## src/rtl/quick_spi_pkg.sv

```systemverilog
// -----------------------------------------------------------------------------
// quick_spi_pkg
// Shared types and helpers for the QuickSPI master family.
//   state_t     : transfer sequencer states
//   LSB_FIRST / MSB_FIRST : encodings of the lsb_first control bit
//   eff_len()   : maps the len field onto the number of bits actually moved
// -----------------------------------------------------------------------------
package quick_spi_pkg;

    typedef enum logic [2:0] {
        IDLE,
        SETUP,
        SHIFT,
        HOLD,
        GAP
    } state_t;

    localparam logic LSB_FIRST = 1'b1;
    localparam logic MSB_FIRST = 1'b0;

    // A len of 0 selects the full word; out-of-range values are clamped so the
    // bit counter can never run past the shift registers.
    function automatic int eff_len(input int len, input int max_len);
        return (len == 0 || len > max_len) ? max_len : len;
    endfunction

endpackage

```

## src/rtl/quick_spi_clkgen.sv

```systemverilog
// -----------------------------------------------------------------------------
// quick_spi_clkgen
// SCLK divider and edge-strobe generator.
//   clk, reset : system clock, synchronous active-high reset
//   load       : capture clk_div/cpol and restart the divider (transfer start)
//   cpol       : idle level of sclk for the transfer being loaded
//   clk_div    : half-period of sclk is clk_div+1 clk cycles
//   run        : divider counts while high
//   toggle     : a divider tick also flips sclk while high
//   sclk       : serial clock
//   tick       : divider expired this cycle
//   lead/trail : this tick produces the leading / trailing sclk edge
// -----------------------------------------------------------------------------
module quick_spi_clkgen #(
    parameter int   DIV_WIDTH        = 8,
    parameter logic SCLK_RESET_VALUE = 1'b0
) (
    input  logic                 clk,
    input  logic                 reset,
    input  logic                 load,
    input  logic                 cpol,
    input  logic [DIV_WIDTH-1:0] clk_div,
    input  logic                 run,
    input  logic                 toggle,
    output logic                 sclk,
    output logic                 tick,
    output logic                 lead,
    output logic                 trail
);

    logic [DIV_WIDTH-1:0] div_q;
    logic [DIV_WIDTH-1:0] div_cnt;
    logic                 cpol_q;

    always_ff @(posedge clk) begin
        if (reset) begin
            div_q   <= '0;
            div_cnt <= '0;
            cpol_q  <= SCLK_RESET_VALUE;
            sclk    <= SCLK_RESET_VALUE;
        end else if (load) begin
            div_q   <= clk_div;
            div_cnt <= clk_div;
            cpol_q  <= cpol;
            sclk    <= cpol;
        end else if (run) begin
            if (div_cnt == '0) begin
                div_cnt <= div_q;
            end else begin
                div_cnt <= div_cnt - DIV_WIDTH'(1);
            end
            if (tick && toggle) begin
                sclk <= ~sclk;
            end
        end
    end

    assign tick  = run && (div_cnt == '0);
    // sclk sitting at its idle level means the next edge is the leading one.
    assign lead  = tick && toggle && (sclk == cpol_q);
    assign trail = tick && toggle && (sclk != cpol_q);

endmodule

```

## src/rtl/quick_spi_master.sv

```systemverilog
// -----------------------------------------------------------------------------
// quick_spi_master
// Full-duplex SPI master, 1..DATA_WIDTH bits per transfer, per-transfer mode,
// bit order and SCLK divider, NUM_SLAVES active-low selects.
//   clk, reset   : system clock, synchronous active-high reset
//   start        : transfer request, honoured only while busy=0
//   slave        : select line index; out-of-range requests pulse err
//   cpol, cpha   : SPI mode for the transfer
//   lsb_first    : bit order
//   len          : bits to move, 0 = DATA_WIDTH
//   clk_div      : sclk half-period = clk_div+1 clk cycles
//   tx_data      : outgoing word, right-justified
//   busy         : acceptance through end of the inter-transfer gap
//   done, err    : single-cycle status pulses
//   rx_data      : received word, right-justified, held until the next done
//   mosi, miso, sclk, ss_n : SPI pins
// -----------------------------------------------------------------------------
module quick_spi_master
    import quick_spi_pkg::*;
#(
    parameter int   NUM_SLAVES       = 1,
    parameter int   DATA_WIDTH       = 32,
    parameter int   DIV_WIDTH        = 8,
    parameter int   SS_GAP_CYCLES    = 2,
    parameter logic MOSI_IDLE_VALUE  = 1'b0,
    parameter logic SCLK_RESET_VALUE = 1'b0,
    localparam int  SEL_W            = (NUM_SLAVES > 1) ? $clog2(NUM_SLAVES) : 1,
    localparam int  LEN_W            = $clog2(DATA_WIDTH + 1)
) (
    input  logic                  clk,
    input  logic                  reset,
    input  logic                  start,
    input  logic [SEL_W-1:0]      slave,
    input  logic                  cpol,
    input  logic                  cpha,
    input  logic                  lsb_first,
    input  logic [LEN_W-1:0]      len,
    input  logic [DIV_WIDTH-1:0]  clk_div,
    input  logic [DATA_WIDTH-1:0] tx_data,
    output logic                  busy,
    output logic                  done,
    output logic                  err,
    output logic [DATA_WIDTH-1:0] rx_data,
    output logic                  mosi,
    input  logic                  miso,
    output logic                  sclk,
    output logic [NUM_SLAVES-1:0] ss_n
);

    localparam int GAP_W = $clog2(SS_GAP_CYCLES + 1);

    state_t                state;
    state_t                state_next;
    logic                  accept;
    logic                  reject;
    logic                  finish;
    logic                  run;
    logic                  toggle;
    logic                  tick;
    logic                  lead;
    logic                  trail;
    logic                  cpha_q;
    logic                  lsb_q;
    logic [LEN_W-1:0]      len_eff;
    logic [LEN_W-1:0]      len_q;
    logic [LEN_W-1:0]      bit_cnt;
    logic [GAP_W-1:0]      gap_cnt;
    logic [DATA_WIDTH-1:0] tx_aligned;
    logic [DATA_WIDTH-1:0] tx_sr;
    logic [DATA_WIDTH-1:0] rx_sr;

    // The bit about to leave sits at bit 0 (LSB-first) or the top bit.
    function automatic logic next_bit(input logic [DATA_WIDTH-1:0] sr, input logic lsb);
        return (lsb == LSB_FIRST) ? sr[0] : sr[DATA_WIDTH-1];
    endfunction

    function automatic logic [DATA_WIDTH-1:0] shift_out(input logic [DATA_WIDTH-1:0] sr,
                                                        input logic lsb);
        return (lsb == LSB_FIRST) ? (sr >> 1) : (sr << 1);
    endfunction

    // LSB-first fills from the top so the first bit ends up lowest once the
    // word is right-justified at the end of the transfer.
    function automatic logic [DATA_WIDTH-1:0] shift_in(input logic [DATA_WIDTH-1:0] sr,
                                                       input logic lsb, input logic din);
        if (lsb == LSB_FIRST) begin
            return (sr >> 1) | (DATA_WIDTH'(din) << (DATA_WIDTH - 1));
        end
        return (sr << 1) | DATA_WIDTH'(din);
    endfunction

    assign len_eff = LEN_W'(eff_len(int'(len), DATA_WIDTH));
    // MSB-first words are left-justified so the first bit is always the top bit.
    assign tx_aligned = (lsb_first == MSB_FIRST) ? (tx_data << (DATA_WIDTH - int'(len_eff)))
                                                 : tx_data;

    assign busy   = (state != IDLE);
    assign run    = (state == SETUP) || (state == SHIFT) || (state == HOLD);
    // The tick that ends SETUP is the first edge; the tick after the final
    // trailing edge only closes the last half-period and moves to HOLD.
    assign toggle = (state == SETUP) || ((state == SHIFT) && (bit_cnt != '0));

    quick_spi_clkgen #(
        .DIV_WIDTH        (DIV_WIDTH),
        .SCLK_RESET_VALUE (SCLK_RESET_VALUE)
    ) u_clkgen (
        .clk     (clk),
        .reset   (reset),
        .load    (accept),
        .cpol    (cpol),
        .clk_div (clk_div),
        .run     (run),
        .toggle  (toggle),
        .sclk    (sclk),
        .tick    (tick),
        .lead    (lead),
        .trail   (trail)
    );

    always_ff @(posedge clk) begin
        if (reset) begin
            state <= IDLE;
        end else begin
            state <= state_next;
        end
    end

    always_comb begin
        // NOTE: every output of this block gets a default first, so no path
        // through the case statement can leave one unassigned and infer a latch.
        state_next = state;
        accept     = 1'b0;
        reject     = 1'b0;
        finish     = 1'b0;
        unique case (state)
            IDLE: begin
                if (start) begin
                    if (int'(slave) < NUM_SLAVES) begin
                        accept     = 1'b1;
                        state_next = SETUP;
                    end else begin
                        reject = 1'b1;
                    end
                end
            end
            SETUP: if (tick) state_next = SHIFT;
            SHIFT: if (tick && (bit_cnt == '0)) state_next = HOLD;
            HOLD: begin
                if (tick) begin
                    finish     = 1'b1;
                    state_next = GAP;
                end
            end
            GAP: if (gap_cnt == '0) state_next = IDLE;
            default: state_next = IDLE;
        endcase
    end

    // NOTE: all state here uses non-blocking assignments so every register
    // sees the pre-edge values regardless of statement order in the block.
    always_ff @(posedge clk) begin
        if (reset) begin
            // NOTE: the shift registers are reset along with the control state
            // so an aborted transfer can never leak stale bits into rx_data.
            done    <= 1'b0;
            err     <= 1'b0;
            rx_data <= '0;
            mosi    <= MOSI_IDLE_VALUE;
            ss_n    <= '1;
            cpha_q  <= 1'b0;
            lsb_q   <= MSB_FIRST;
            len_q   <= '0;
            bit_cnt <= '0;
            gap_cnt <= '0;
            tx_sr   <= '0;
            rx_sr   <= '0;
        end else begin
            done <= 1'b0;
            err  <= reject;

            if (accept) begin
                cpha_q  <= cpha;
                lsb_q   <= lsb_first;
                len_q   <= len_eff;
                bit_cnt <= len_eff;
                tx_sr   <= tx_aligned;
                rx_sr   <= '0;
                ss_n    <= ~(NUM_SLAVES'(1) << slave);
                // With cpha=0 the slave samples on the first edge, so the first
                // bit must already be on the wire during SETUP.
                mosi    <= cpha ? MOSI_IDLE_VALUE : next_bit(tx_aligned, lsb_first);
            end

            if (lead) begin
                if (cpha_q) begin
                    mosi  <= next_bit(tx_sr, lsb_q);
                    tx_sr <= shift_out(tx_sr, lsb_q);
                end else begin
                    rx_sr <= shift_in(rx_sr, lsb_q, miso);
                end
            end

            if (trail) begin
                bit_cnt <= bit_cnt - LEN_W'(1);
                if (cpha_q) begin
                    rx_sr <= shift_in(rx_sr, lsb_q, miso);
                end else if (bit_cnt != LEN_W'(1)) begin
                    mosi  <= next_bit(shift_out(tx_sr, lsb_q), lsb_q);
                    tx_sr <= shift_out(tx_sr, lsb_q);
                end
            end

            if (finish) begin
                ss_n    <= '1;
                mosi    <= MOSI_IDLE_VALUE;
                done    <= 1'b1;
                rx_data <= (lsb_q == LSB_FIRST) ? (rx_sr >> (DATA_WIDTH - int'(len_q))) : rx_sr;
                gap_cnt <= GAP_W'(SS_GAP_CYCLES - 1);
            end else if ((state == GAP) && (gap_cnt != '0)) begin
                gap_cnt <= gap_cnt - GAP_W'(1);
            end
        end
    end

endmodule

```

## config.mk

```make
export PLATFORM = asap7
export DESIGN_NAME = quick_spi_master
export DESIGN_NICKNAME = d
export VERILOG_FILES = /design/src/rtl/quick_spi_pkg.sv /design/src/rtl/quick_spi_clkgen.sv /design/src/rtl/quick_spi_master.sv
export SDC_FILE = /design/constraint.sdc
export NUM_CORES = 1
export LEC_CHECK = 0
export ABC_CLOCK_PERIOD_IN_PS = 560
export CORE_MARGIN = 3
export CORE_UTILIZATION = 49
export CORNER = BC
export DETAILED_ROUTE_END_ITERATION = 8
export DONT_BUFFER_PORTS = 1
export GPL_ROUTABILITY_DRIVEN = 0
export PLACE_DENSITY = 0.63
export SLEW_MARGIN = 20
export SYNTH_ARGS = -nofsm -noshare
export SYNTH_HDL_FRONTEND = slang
export SYNTH_SLANG_ARGS = --single-unit
```

## constraint.sdc

```tcl
# times in ps, capacitances in fF
create_clock -name clk -period 560 [get_ports clk]
set_input_delay 28 -clock clk [delete_from_list [all_inputs] [get_ports clk]]
set_output_delay 28 -clock clk [all_outputs]
set_load 0.5 [all_outputs]
```

Word-level counts from Yosys, hierarchy flattened
Index checks and enable logic that the tools add are counted.
{"block": "totals", "output_inout_bits": 38, "word_cells": 133, "reg_bits": 137}
{"block": "op_classes", "n_lt_le_gt_ge": 2, "n_shift": 3, "n_mux": 59, "reduce_logical": 27, "add_sub_neg": 5, "eq_ne": 13, "bitwise_logic": 6}
{"cell": "$mux W32", "n": 17}
{"cell": "$or A31 B32 Y32", "n": 1}
{"cell": "$or A32 B1 Y32", "n": 1}
{"cell": "$shl A32 B32 Y32", "n": 1}
{"cell": "$shr A32 B32 Y32", "n": 1}
{"cell": "$mux W1", "n": 29}
{"cell": "$mux W8", "n": 3}
{"cell": "$mux W3", "n": 6}
{"cell": "$mux W6", "n": 3}
{"cell": "$pmux W3 S5", "n": 1}
{"cell": "$sub A6 B6 Y7 const A", "n": 2}
{"cell": "$logic_not A6 Y1", "n": 2}
{"cell": "$ne A2 B2 Y1 const B", "n": 5}
{"cell": "$reduce_bool A2 Y1", "n": 5}
{"cell": "$logic_not A8 Y1", "n": 1}
{"cell": "$sub A8 B1 Y8 const B", "n": 1}
{"cell": "$logic_and A1 B1 Y1", "n": 7}
{"cell": "$eq A3 B2 Y1 const B", "n": 2}
{"cell": "$gt A6 B6 Y1 const B", "n": 1}
{"cell": "$ne A6 B1 Y1 const B", "n": 1}
{"cell": "$reduce_and A6 Y1", "n": 1}
{"cell": "$reduce_bool A6 Y1", "n": 1}
{"cell": "$sub A6 B1 Y6 const B", "n": 1}
{"cell": "$logic_or A1 B1 Y1", "n": 4}
{"cell": "15 further kinds", "n": 18}

Longest topological paths before layout
Gate-level depths: netlist of the first run.
{"block": "logic_depth", "word_depth": 14, "mapped_depth": 10, "mapped_depth_nobuf": 7}

Cells and area by module
Synthesis of the first run repeated with hierarchy kept, for this count alone.
{"block": "unflattened", "cells_unflattened": 1558, "area_unflattened_um2": 175.091}
{"mod": "quick_spi_master", "area_each_um2": 160.365, "instances": 1, "seq_area_each_um2": 34.700, "cells_each": 1444}
{"mod": "quick_spi_clkgen", "area_each_um2": 14.726, "instances": 1, "seq_area_each_um2": 5.249, "cells_each": 114}

Least setup slack after synthesis of the first run
No wires, ideal clock.
{"block": "synth_path", "path_type": "reg-to-reg", "from": "register bit_cnt[2]", "to": "register tx_sr[31]", "arrival_time_ps": 233.7, "setup_ps": 15.1, "period_less_slack_ps": 248.8, "setup_slack_ps": 311.2, "path_stages_with_launch": 10, "cell_sequence": "DFFHQNx1 AND4x1 AOI211x1 OA21x2 BUFx3 AND2x4 BUFx3 BUFx3 AOI211x1 OA21x2"}
{"block": "synth_via", "elab_chain_cells": 9}
{"item": "start: declaration", "line_no": "quick_spi_master.sv:66", "rtl": "logic [LEN_W-1:0] bit_cnt;"}
{"item": "start signal: assignment", "line_no": "quick_spi_master.sv:185", "rtl": "bit_cnt <= len_eff;"}
{"item": "start signal: assignment", "line_no": "quick_spi_master.sv:204", "rtl": "bit_cnt <= bit_cnt - LEN_W'(1);"}
{"item": "$reduce_bool A6 Y1", "line_no": "quick_spi_master.sv:101", "rtl": "assign toggle = (state == SETUP) || ((state == SHIFT) && (bit_cnt != '0));"}
{"item": "$logic_and A1 B1 Y1", "line_no": "quick_spi_master.sv:101"}
{"item": "$logic_or A1 B1 Y1", "line_no": "quick_spi_master.sv:101"}
{"item": "$logic_and A1 B1 Y1", "line_no": "quick_spi_clkgen.sv:60, quick_spi_clkgen.sv:61"}
{"item": "$logic_and A1 B1 Y1", "line_no": "quick_spi_clkgen.sv:60", "rtl": "assign lead = tick && toggle && (sclk == cpol_q);"}
{"item": "$mux W32", "line_no": "quick_spi_master.sv:194", "rtl": "if (lead) begin"}
{"item": "$mux W32", "line_no": "quick_spi_master.sv:207", "rtl": "end else if (bit_cnt != LEN_W'(1)) begin"}
{"item": "$mux W32", "line_no": "quick_spi_master.sv:205", "rtl": "if (cpha_q) begin"}
{"item": "$mux W32 (*)", "line_no": "quick_spi_master.sv:203", "rtl": "if (trail) begin"}
{"item": "end signal: assignment", "line_no": "quick_spi_master.sv:186", "rtl": "tx_sr <= tx_aligned;"}
{"item": "end signal: assignment", "line_no": "quick_spi_master.sv:197", "rtl": "tx_sr <= shift_out(tx_sr, lsb_q);"}
{"item": "end signal: assignment", "line_no": "quick_spi_master.sv:209", "rtl": "tx_sr <= shift_out(tx_sr, lsb_q);"}
{"item": "end: declaration", "line_no": "quick_spi_master.sv:69", "rtl": "logic [DATA_WIDTH-1:0] tx_sr;"}
Every way passes the cells marked *; elsewhere a longest branch is shown, timed or not.
A chain may end at the register's enable or synchronous reset.

Final worst setup path of the first run
{"block": "layout_path", "from": "register len_q[0]", "to": "register rx_data[1]"}
{"block": "layout_via", "elab_chain_cells": 3}
{"item": "start: declaration", "line_no": "quick_spi_master.sv:65", "rtl": "logic [LEN_W-1:0] len_q;"}
{"item": "start signal: assignment", "line_no": "quick_spi_master.sv:184", "rtl": "len_q <= len_eff;"}
{"item": "$sub A6 B6 Y7", "line_no": "quick_spi_master.sv:217", "rtl": "rx_data <= (lsb_q == LSB_FIRST) ? (rx_sr >> (DATA_WIDTH - int'(len_q))) : rx_sr;"}
{"item": "$shr A32 B32 Y32", "line_no": "quick_spi_master.sv:217"}
{"item": "$mux W32", "line_no": "quick_spi_master.sv:217"}
{"item": "end signal: assignment", "line_no": "quick_spi_master.sv:217"}
{"item": "end: declaration", "line_no": "quick_spi_master.sv:43", "rtl": "output logic [DATA_WIDTH-1:0] rx_data,"}
Every way passes these cells.

==> run summary, run 1 <==
HPWL after DPL: 3560 um
Hold Buf Count CTS: 110
post-CTS setup buffer count: 0
Root Driver: BUFx4
H-tree depth: 4
Power Density: 8980 nW/um^2
peak supply drop: 0.00299 V
post-route setup slack: 199 ps
DRC Markers: 0
#FFs+latches synth: 137
top fanout value on the critical path: 67
CTS resizes: 0
RSZ-0062 raised after global routing: no
fin. max-slew vios: 0
Syn Inst Count: 1550
Top Layer Used: M5
Worst Path Arrival: 417 ps
Clock Skew: 5.56 ps
CP max stage delay: 83 ps
number of CTS-inserted buffers: 17
CP Cell Sequence: BUFx3 -> XOR2x2 -> OA211x2 -> OA21x2 -> AND2x2 -> AO32x1 -> AOI211x1 -> AOI221x1
Hold Fails Final Rpt: 0
Psw: 0.610 mW
via/cell ratio: 9.01
routed wl M3: 2510 um
max-cap violations: 0
CTS tree: done
yosys warns: 1
final instance area: 188 sq um
core area: 355 sq um
routed wl M4: 598 um
die height: 25.1 um
fin nets: 1597
area delta synth->final: 5.05%
kind of end point of the critical path: flop
CP required: 616 ps
final cell count without fillers: 1694
Period Utilization, post-route: 64.5%
final setup fails: 0
Yosys top cell area share: 22.3%
total number of vias: 15269
status: finished clean
First-pass DRT Iterations: 4
number of distinct library cells after synthesis: 43
wire length of the first global-routing pass: 7520 um
Seq/Total Area, Yosys: 22.3%
worst slew pin tran: 253 ps
most common cell after layout, fill and taps aside: OA21x2
I/O Buffers: 0
Primary FF master, synth: DFFHQNx1
area post-placement: 172 sq um
internal power: 1.08 mW
Buf+Inv Stages, Crit Path: 1
num ports: 92
Final ANT Viol Nets: 0
fin crit period: 361 ps
share of cells above drive strength 1: 38.6%
die area: 630 sq um
leakage: 128 nW
Mapped Area: 179 sq um
Post-Place Cells: 1551
commonest non-fill, non-tap cells in the layout: OA21x2 (147), AND3x1 (142), DFFHQNx1 (135)
Crit-path slowest cell: XOR2x2
nature of the critical path startpoint: flop
clock-pin slew of the registers on the worst-case setup and hold paths: 15 ps
M2 Wirelength: 1720 um
Tot Pwr: 1.69 mW
Max Clk Rate: 2.77 GHz
net count after synthesis: 1604
critical path class: flop to flop
Place WS: 209 ps
Hold/Removal Path Class: primary input to flop
combinational power share: 43.6%
Inserted Diodes: 0
# clock sinks: 137
num rows: 69
GR Overflow Total: 0
CTS max path bufs: 2
final wirelength: 5100 um
Syn Area/Cell: 0.115 sq um
asr flop ratio synth: 0%
vias in the first global route: 13063
largest net degree at the start of global routing: 80
Yosys top cell by area: DFFHQNx1
Worst-Skew Late Latency: 66 ps
leading post-synthesis cells by cell area: DFFHQNx1 (22%), OA21x2 (8.4%), OA211x2 (7.4%)
slew margin rel.: 20.8%
die width: 25.1 um
clock power share: 26.8%
DRT iter0 DRCs: 497
All-Layer GR Usage: 9.18%
sw frac: 36.2%
sequential power share: 29.6%
initial core utilization: 50.3%
Avg WL per Cell: 3.01 um
critical path's top delay family: compound AO/OA/AOI/OAI gates
setup TNS: 0 ps
## power groups by stage
stage / sequential [mW] / combinational (mW) / clock [mW]
after floorplan: 0.488 / 0.678 / 0
after global placement: 0.511 / 0.691 / 0
after detailed placement: 0.511 / 0.693 / 0
after CTS: 0.499 / 0.728 / 0.455
after global routing: 0.503 / 0.762 / 0.468
final: 0.500 / 0.735 / 0.452
## state kept, by name (all words and copies together) (netlist names), 2 cells and up
| register | cells |
|---|---|
| rx_data | 32 |
| rx_sr | 32 |
| tx_sr | 32 |
| u_clkgen.div_cnt | 8 |
| u_clkgen.div_q | 8 |
| bit_cnt | 6 |
| len_q | 6 |
| state | 3 |
| gap_cnt | 2 |
## kinds of logic after synthesis
kind of cell	Yosys count	synth area share [%]
DFF	137	22.3
xor gates and xnor gates	18	1.62
buffers and inverters	262	9.11
AOI/OAI and AO/OA	600	40.1
and+or+nand+nor	533	26.8
## cell usage after synthesis, types with 2 or more instances
library cell,count
OA21x2,147
AND3x1,142
DFFHQNx1,137
AO21x1,122
BUFx2,120
INVx1,119
OA211x2,113
AND2x2,95
NAND2x1,93
OR3x1,88
NOR2x1,51
AO221x1,50
AO32x1,40
OR2x2,30
AOI21x1,23
OAI21x1,20
AOI211x1,17
BUFx3,17
OA221x2,16
AO22x1,14
AND4x1,13
OA31x2,11
XNOR2x2,11
OR4x1,9
OAI22x1,8
AO31x2,7
XOR2x2,6
BUFx6f,5
AOI221x1,4
AND5x1,3
AND5x2,2
AO211x2,2
AO33x2,2
AOI22x1,2
NAND2x2,2
NAND3x1,2
## path summary, 6_finish.rpt
path,cells after the start,to,from,slack (ps)
max,8,rx_data[1],len_q[0],199
min,5,len_q[5],len[4],2
max reg2reg,8,rx_data[1],len_q[0],199
min reg2reg,1,rx_data[12],rx_data[12],36
## through the flow
stage,hold slack (ps),utilization (%)
2_1_floorplan,27.5,-
3_3_place_gp,28.1,48.5
3_5_place_dp,28.4,48.5
4_1_cts,0.0566,52.9
5_1_grt,0.503,52.9
6_report,2.30,52.9
## final cells by class
cell class                      count  area, sq um
Sequential cell                   137         40.0
Multi-Input combinational cell   1151          123
Clock inverter                      9         2.25
Timing Repair Buffer              117         8.68
Fill cell                        1881          167
Inverter                          119         5.22
Tap cell                          138         4.02
Clock buffer                       23         5.10
## layer usage
| metal | vias up | GRT usage [%] |
|---|---|---|
| M7 | - | 0 |
| M6 | 0 | 0 |
| M5 | 0 | 3.50 |
| M4 | 181 | 2.91 |
| M3 | 1169 | 18.9 |
| M2 | 8236 | 19.2 |
| M1 | 5683 | - |
## worst min-delay path, cell delays in order
cell and delay, ps:
BUFx2 13, OAI21x1 8, NAND2x1 11, OA21x2 14, NOR2x1 6
Power figures use the tool's default switching activity.
==> run 2: changes to the inputs <==
--- a/config.mk
+++ b/config.mk
@@ -5,7 +5,7 @@
 export SDC_FILE = /design/constraint.sdc
 export NUM_CORES = 1
 export LEC_CHECK = 0
-export ABC_CLOCK_PERIOD_IN_PS = 560
+export ABC_CLOCK_PERIOD_IN_PS = 372
 export CORE_MARGIN = 3
 export CORE_UTILIZATION = 49
 export CORNER = BC
==> constraint.sdc (replaced) <==
# times in ps, capacitances in fF
create_clock -name clk -period 372 [get_ports clk]
set_input_delay 18.6 -clock clk [delete_from_list [all_inputs] [get_ports clk]]
set_output_delay 18.6 -clock clk [all_outputs]
set_load 0.5 [all_outputs]
==> run 2 against run 1 <==
  * Critical path depth is 1 lower
  * Flip-flop and latch count stayed put
  * Clock power is 59% higher
  * Via count is 3.0% higher
  * Cell count is 3.7% higher
  * Register-to-register slack worse by 140 ps
  * Critical endpoint is now rx_data[14]
==> run summary, run 2 (synthesis gave the netlist of run 1 again) <==
DRC Markers: 0 (unchanged)
Place WS: 68.9 ps (-140 ps)
Inserted Diodes: 0 (unchanged)
commonest non-fill, non-tap cells in the layout: BUFx2 (158), OA21x2 (147), AND3x1 (142)
internal power: 1.68 mW (+56%)
final wirelength: 5290 um (+3.8%)
critical path class: flop to flop
All-Layer GR Usage: 9.51% (+0.33 points)
H-tree depth: 4 (unchanged)
CTS tree: done
vias in the first global route: 13367 (+2.3%)
max-cap violations: 0 (unchanged)
Max Clk Rate: 3.23 GHz (+17%)
number of CTS-inserted buffers: 17 (unchanged)
Hold Fails Final Rpt: 0 (unchanged)
Root Driver: BUFx4
largest net degree at the start of global routing: 96 (+20%)
wire length of the first global-routing pass: 7740 um (+2.8%)
share of cells above drive strength 1: 40.9% (+2.4 points)
RSZ-0062 raised after global routing: no
fin. max-slew vios: 0 (unchanged)
HPWL after DPL: 3700 um (+3.9%)
Psw: 0.943 mW (+54%)
final setup fails: 0 (unchanged)
First-pass DRT Iterations: 4 (unchanged)
CP required: 434 ps (-182 ps)
clock-pin slew of the registers on the worst-case setup and hold paths: 15 ps (about the same)
core area: 355 sq um (unchanged)
Clock Skew: 5.99 ps (+0.437 ps)
sequential power share: 28.2% (-1.4 points)
peak supply drop: 0.00512 V (+71%)
GR Overflow Total: 0 (unchanged)
CTS max path bufs: 2 (unchanged)
Final ANT Viol Nets: 0 (unchanged)
clock power share: 27.3% (+0.5 points)
via/cell ratio: 8.96 (-0.63%)
leakage: 133 nW (+3.8%)
post-CTS setup buffer count: 0 (unchanged)
DRT iter0 DRCs: 579 (+16%)
num ports: 92 (unchanged)
die width: 25.1 um (unchanged)
total number of vias: 15728 (+3.0%)
Power Density: 13600 nW/um^2 (+52%)
post-route setup slack: 62.4 ps (-136 ps)
largest registers: rx_data (32), rx_sr (32), tx_sr (32)
initial core utilization: 50.3% (unchanged)
Worst Path Arrival: 371 ps (-46 ps)
die area: 630 sq um (unchanged)
Avg WL per Cell: 3.01 um (+0.16%)
CTS resizes: 0 (unchanged)
fin nets: 1659 (+3.9%)
Period Utilization, post-route: 83.2% (+19 points)
most common cell after layout, fill and taps aside: BUFx2
fin crit period: 310 ps (-51.8 ps)
setup TNS: 0 ps (unchanged)
kind of end point of the critical path: flop
I/O Buffers: 0 (unchanged)
combinational power share: 44.5% (+0.9 points)
sw frac: 35.9% (-0.26 points)
die height: 25.1 um (unchanged)
nature of the critical path startpoint: flop
Hold/Removal Path Class: primary input to flop
Worst-Skew Late Latency: 66 ps (about the same)
area delta synth->final: 7.65%
slew margin rel.: 30.8% (+10 points)
status: finished clean
top fanout value on the critical path: 36 (-46%)
Hold Buf Count CTS: 158 (+44%)
worst slew pin tran: 221 ps (-31.9 ps)
# clock sinks: 137 (unchanged)
num rows: 69 (unchanged)
==> run 2: cell count changes in the layout (fill, tap and decap cells not counted) <==
cell / before / now
INVx6: 1 / 3
BUFx3: 5 / 17
CKINVDCx5p33: 5 / 2
BUFx6f: 1 / 4
BUFx2: 112 / 158
INVx5: 1 / 2
BUFx24: 3 / 4
==> run 2: power by group through the flow <==
stage                     Clock (mW)  Sequential [mW]  Combinational (mW)
after floorplan                    0            0.734                1.02
after global placement             0            0.758                1.06
after detailed placement           0            0.758                1.06
after CTS                      0.720            0.740                1.15
after global routing           0.740            0.745                1.21
final                          0.718            0.741                1.17
==> run 2: final timing paths <==
| path | start | to | depth (start not counted) | slack (ps) |
|---|---|---|---|---|
| setup / recovery | len_q[1] | rx_data[14] | 7 | 62 |
| hold / removal | len[1] | len_q[1] | 5 | 3 |
| setup reg to reg | len_q[1] | rx_data[14] | 7 | 62 |
| hold reg to reg | rx_data[26] | rx_data[26] | 1 | 36 |
==> run 2: layout make-up <==
class                           count  area [sq um]
Clock buffer                       23          5.47
Clock inverter                      9          1.62
Fill cell                        1883           163
Inverter                          119          5.22
Multi-Input combinational cell   1151           123
Sequential cell                   137          40.0
Tap cell                          138          4.02
Timing Repair Buffer              179          13.6
==> run 2: stage by stage <==
| step | util, % | cell area (sq um) | power (mW) | hold WS, ps | cells |
|---|---|---|---|---|---|
| after floorplan | - | 179 | 1.75 | 18.1 | 1550 |
| after global placement | 49.0 | 174 | 1.81 | 18.7 | 1566 |
| after detailed placement | 49.0 | 174 | 1.82 | 19.3 | 1566 |
| after CTS | 54.2 | 192 | 2.61 | 0.308 | 1756 |
| after global routing | 54.2 | 192 | 2.69 | 0.246 | 1756 |
| final | 54.2 | 192 | 2.63 | 3.38 | 1756 |
==> run 2: routing by layer <==
layer  global-route usage, %  routed length (um)
M3                      20.2                2640
M4                      2.78                 645
M2                      19.8                1730
M7                         0                   0
M6                         0                   0
M5                      3.05                 274
==> run 2: worst max-delay path, stage by stage, from the launching register on <==
cell	delay [ps]
DFFHQNx1	70
NAND2x1	39
XNOR2x2	62
AND2x2	33
OR3x1	22
OA211x2	28
OR3x1	20
AO22x1	18
==> run 3: changes to the inputs <==
--- a/config.mk
+++ b/config.mk
@@ -5,14 +5,15 @@
 export SDC_FILE = /design/constraint.sdc
 export NUM_CORES = 1
 export LEC_CHECK = 0
-export ABC_CLOCK_PERIOD_IN_PS = 372
+export ABC_AREA = 1
+export ABC_CLOCK_PERIOD_IN_PS = 270
 export CORE_MARGIN = 3
 export CORE_UTILIZATION = 49
 export CORNER = BC
 export DETAILED_ROUTE_END_ITERATION = 8
 export DONT_BUFFER_PORTS = 1
 export GPL_ROUTABILITY_DRIVEN = 0
-export PLACE_DENSITY = 0.63
+export PLACE_DENSITY = 0.66
 export SLEW_MARGIN = 20
 export SYNTH_ARGS = -nofsm -noshare
 export SYNTH_HDL_FRONTEND = slang
==> constraint.sdc (replaced) <==
# times in ps, capacitances in fF
create_clock -name clk -period 270 [get_ports clk]
set_input_delay 13.5 -clock clk [delete_from_list [all_inputs] [get_ports clk]]
set_output_delay 13.5 -clock clk [all_outputs]
set_load 0.5 [all_outputs]
==> run 3 against run 2 <==
  * The flow now finishes with violations (negative hold slack, negative setup slack)
  * Critical endpoint is now rx_sr[4]
  * Cell area is 12% higher
  * Non-clock buffer count rose by 133
  * Critical path depth up 7
  * Synthesized cell count rose by 9.2%
  * Count of clock-buffer cells in the layout decreased by 3
  * Combinational power grew 110%
  * Global-route usage fell by 0.67 points
  * First-iteration DRC count shrank 43%
==> run summary, run 3 <==
Crit-path slowest cell: DFFHQNx1
worst slew pin tran: 130 ps (-91.2 ps)
Hold Fails Final Rpt: 36 (+36)
Primary FF master, synth: DFFHQNx1
FF-to-FF Start: u_clkgen.div_cnt[1]
fin. max-slew vios: 0 (unchanged)
Worst Path Arrival: 325 ps (-47 ps)
Post-Place Cells: 1800 (+15%)
post-route setup slack: -0.793 ps (-63.2 ps)
R2R Setup Slk: -0.8 ps (-63 ps)
Worst-Skew Late Latency: 67 ps (about the same)
die height: 25.5 um (+1.6%)
Syn Area/Cell: 0.110 sq um (-4.5%)
GR Overflow Total: 0 (unchanged)
combinational power share: 54.5% (+10 points)
initial core utilization: 50.0% (-0.34 points)
Tot Pwr: 4.45 mW (+70%)
peak supply drop: 0.00775 V (+51%)
#FFs+latches synth: 137 (unchanged)
All-Layer GR Usage: 8.84% (-0.67 points)
Power Density: 20700 nW/um^2 (+52%)
DRC Markers: 0 (unchanged)
CP required: 324 ps (-110 ps)
most frequent cells after synthesis: NAND2x1 (212), INVx1 (179), AOI21x1 (168), AO21x1 (167), NOR2x1 (151)
critical path's top delay family: simple AND/OR/NAND/NOR gates
Mapped Area: 186 sq um (+4.2%)
fin nets: 1960 (+18%)
num rows: 71 (+2.9%)
largest registers: rx_data (32), rx_sr (32), tx_sr (32)
final instance area: 215 sq um (+12%)
max-cap violations: 0 (unchanged)
clock power share: 20.5% (-6.8 points)
total number of vias: 15674 (-0.34%)
number of distinct library cells after synthesis: 37 (-14%)
violated checks: negative hold slack, negative setup slack
reg2reg path depth: 14 (+7)
reg2reg end: rx_sr[4]
Root Driver: BUFx4
Buf+Inv Stages, Crit Path: 3 (+3)
yosys warns: 1 (unchanged)
area delta synth->final: 15.4%
DRT iter0 DRCs: 330 (-43%)
vias in the first global route: 13765 (+3.0%)
die area: 650 sq um (+3.2%)
number of CTS-inserted buffers: 17 (unchanged)
Period Utilization, post-route: 100% (+17 points)
Inserted Diodes: 0 (unchanged)
leakage: 148 nW (+11%)
via/cell ratio: 7.61 (-15%)
largest net degree at the start of global routing: 79 (-18%)
critical path class: flop to flop
final wirelength: 4850 um (-8.4%)
Hold/Removal Path Class: primary input to flop
hold path start: reset
sequential power share: 24.9% (-3.3 points)
final core utilization: 57.7% (+3.5 points)
leading post-synthesis cells by cell area: DFFHQNx1 (21%), AOI21x1 (11%), NAND2x1 (10%)
CP Cell Sequence: NAND2x2 -> NOR2x2 -> NAND2x2 -> NOR2x2 -> NAND2x2 -> NOR2x2 -> NAND2x2 -> AOI21x1 -> INVx2 -> BUFx6f -> NOR3x2 -> BUFx6f -> NAND2x1 -> AND3x1
share of cells above drive strength 1: 31.1% (-9.8 points)
HPWL after DPL: 3610 um (-2.4%)
final setup fails: 1 (+1)
First-pass DRT Iterations: 4 (unchanged)
internal power: 2.56 mW (+52%)
H-tree depth: 4 (unchanged)
sw frac: 42.5% (+6.6 points)
Seq/Total Area, Yosys: 21.4% (-0.91 points)
nature of the critical path startpoint: flop
RSZ-0062 raised after global routing: yes
Syn Inst Count: 1692 (+9.2%)
Max Clk Rate: 3.69 GHz (+14%)
I/O Buffers: 0 (unchanged)
kind of end point of the critical path: flop
Clock Skew: 6.88 ps (+0.883 ps)
cell repeated most along the worst path: NAND2x2
# clock sinks: 137 (unchanged)
Psw: 1.89 mW (+100%)
area post-placement: 191 sq um (+9.9%)
Hold Crit Depth: 1 (-4)
Yosys top cell by area: DFFHQNx1
CTS tree: done
count leader, synth: NAND2x1
Avg WL per Cell: 2.35 um (-22%)
final cell count without fillers: 2060 (+17%)
net count after synthesis: 1746 (+8.9%)
Yosys top cell area share: 21.4% (-0.91 points)
top fanout value on the critical path: 18 (-50%)
hold slack: -38.8 ps (-42.2 ps)
wire length of the first global-routing pass: 7420 um (-4.1%)
core area: 373 sq um (+4.9%)
# fillers: 1915 (+1.7%)
Hold Crit Endpoint: bit_cnt[5]
slew margin rel.: 59.3% (+29 points)
status: finished with violations
die width: 25.5 um (+1.6%)
Place WS: 0.333 ps (-68.5 ps)
asr flop ratio synth: 0% (unchanged)
fin crit period: 271 ps (-38.8 ps)
commonest non-fill, non-tap cells in the layout: BUFx2 (215), NAND2x1 (210), INVx1 (175)
most common cell after layout, fill and taps aside: BUFx2
CTS max path bufs: 2 (unchanged)
clock-pin slew of the registers on the worst-case setup and hold paths: 13 ps (-2 ps)
num ports: 92 (unchanged)
Final ANT Viol Nets: 0 (unchanged)
CP max stage delay: 44 ps (-26 ps)
==> run 3: through the flow <==
stage	hold WS, ps	setup TNS (ps)
final	-38.8	-0.793
after detailed placement	14.0	0
after global placement	14.1	0
after floorplan	13.6	-216
after CTS	-50.0	-0.169
after global routing	-45.7	-67.8
==> run 3: how the worst max path moves through the flow <==
stage                         from         to  slack (ps)  cells past startpoint
2_1_floorplan  u_clkgen.div_cnt[1]  tx_sr[21]         -13                     15
3_3_place_gp   u_clkgen.div_cnt[1]  tx_sr[16]           5                     14
3_5_place_dp   u_clkgen.div_cnt[0]  tx_sr[16]         0.3                     14
4_1_cts        u_clkgen.div_cnt[0]  tx_sr[30]        -0.2                     14
5_1_grt        u_clkgen.div_cnt[1]   rx_sr[4]          -5                     14
6_report       u_clkgen.div_cnt[1]   rx_sr[4]        -0.8                     14
==> run 3: layout make-up <==
type	count	area (sq um)	area share (%)
multi-input cells	1254	130	60.3
clock inverters	11	1.78	0.827
repair buffers	312	26.5	12.3
well taps	142	4.14	1.93
flip-flops and latches	137	40.0	18.6
clock buffers	20	4.68	2.18
inverters	184	8.19	3.81
==> run 3: power by group through the flow <==
| stage | combinational (mW) | clock (mW) | sequential, mW |
|---|---|---|---|
| 6_report | 2.43 | 0.913 | 1.11 |
| 5_1_grt | 2.52 | 0.939 | 1.12 |
| 4_1_cts | 2.35 | 0.914 | 1.11 |
| 3_5_place_dp | 2.24 | 0 | 1.13 |
| 3_3_place_gp | 2.23 | 0 | 1.13 |
| 2_1_floorplan | 1.99 | 0 | 1.12 |
==> run 3: cell families (layout without fill, tap and decap cells) <==
| kind of cell | after synthesis | count (layout) | share of synthesized area (%) |
|---|---|---|---|
| buffers and inverters | 301 | 527 | 9.11 |
| AOI/OAI and AO/OA | 652 | 652 | 38.8 |
| xor gates and xnor gates | 10 | 10 | 0.861 |
| DFF | 137 | 137 | 21.4 |
| and+or+nand+nor | 592 | 592 | 29.8 |
==> run 3: repair_timing <==
| action | in CTS | in global routing |
|---|---|---|
| endpoints found under the setup margin | 16 | 52 |
| hold buffers | 193 | 22 |
| endpoints found under the hold margin | 91 | 36 |
| pin swaps | 0 | 13 |
| gates resized for setup | 3 | 15 |
| setup buffers | 2 | 10 |
| gates cloned | 0 | 2 |
==> run 3: layer usage <==
metal | vias to the layer above | wire, um | track usage (%)
M2 | 8474 | 1760 | 20.4
M4 | 103 | 628 | 3.19
M1 | 6084 | - | -
M7 | - | 0 | 0
M5 | 0 | 117 | 1.69
M6 | 0 | 0 | 0
M3 | 1013 | 2340 | 17.4
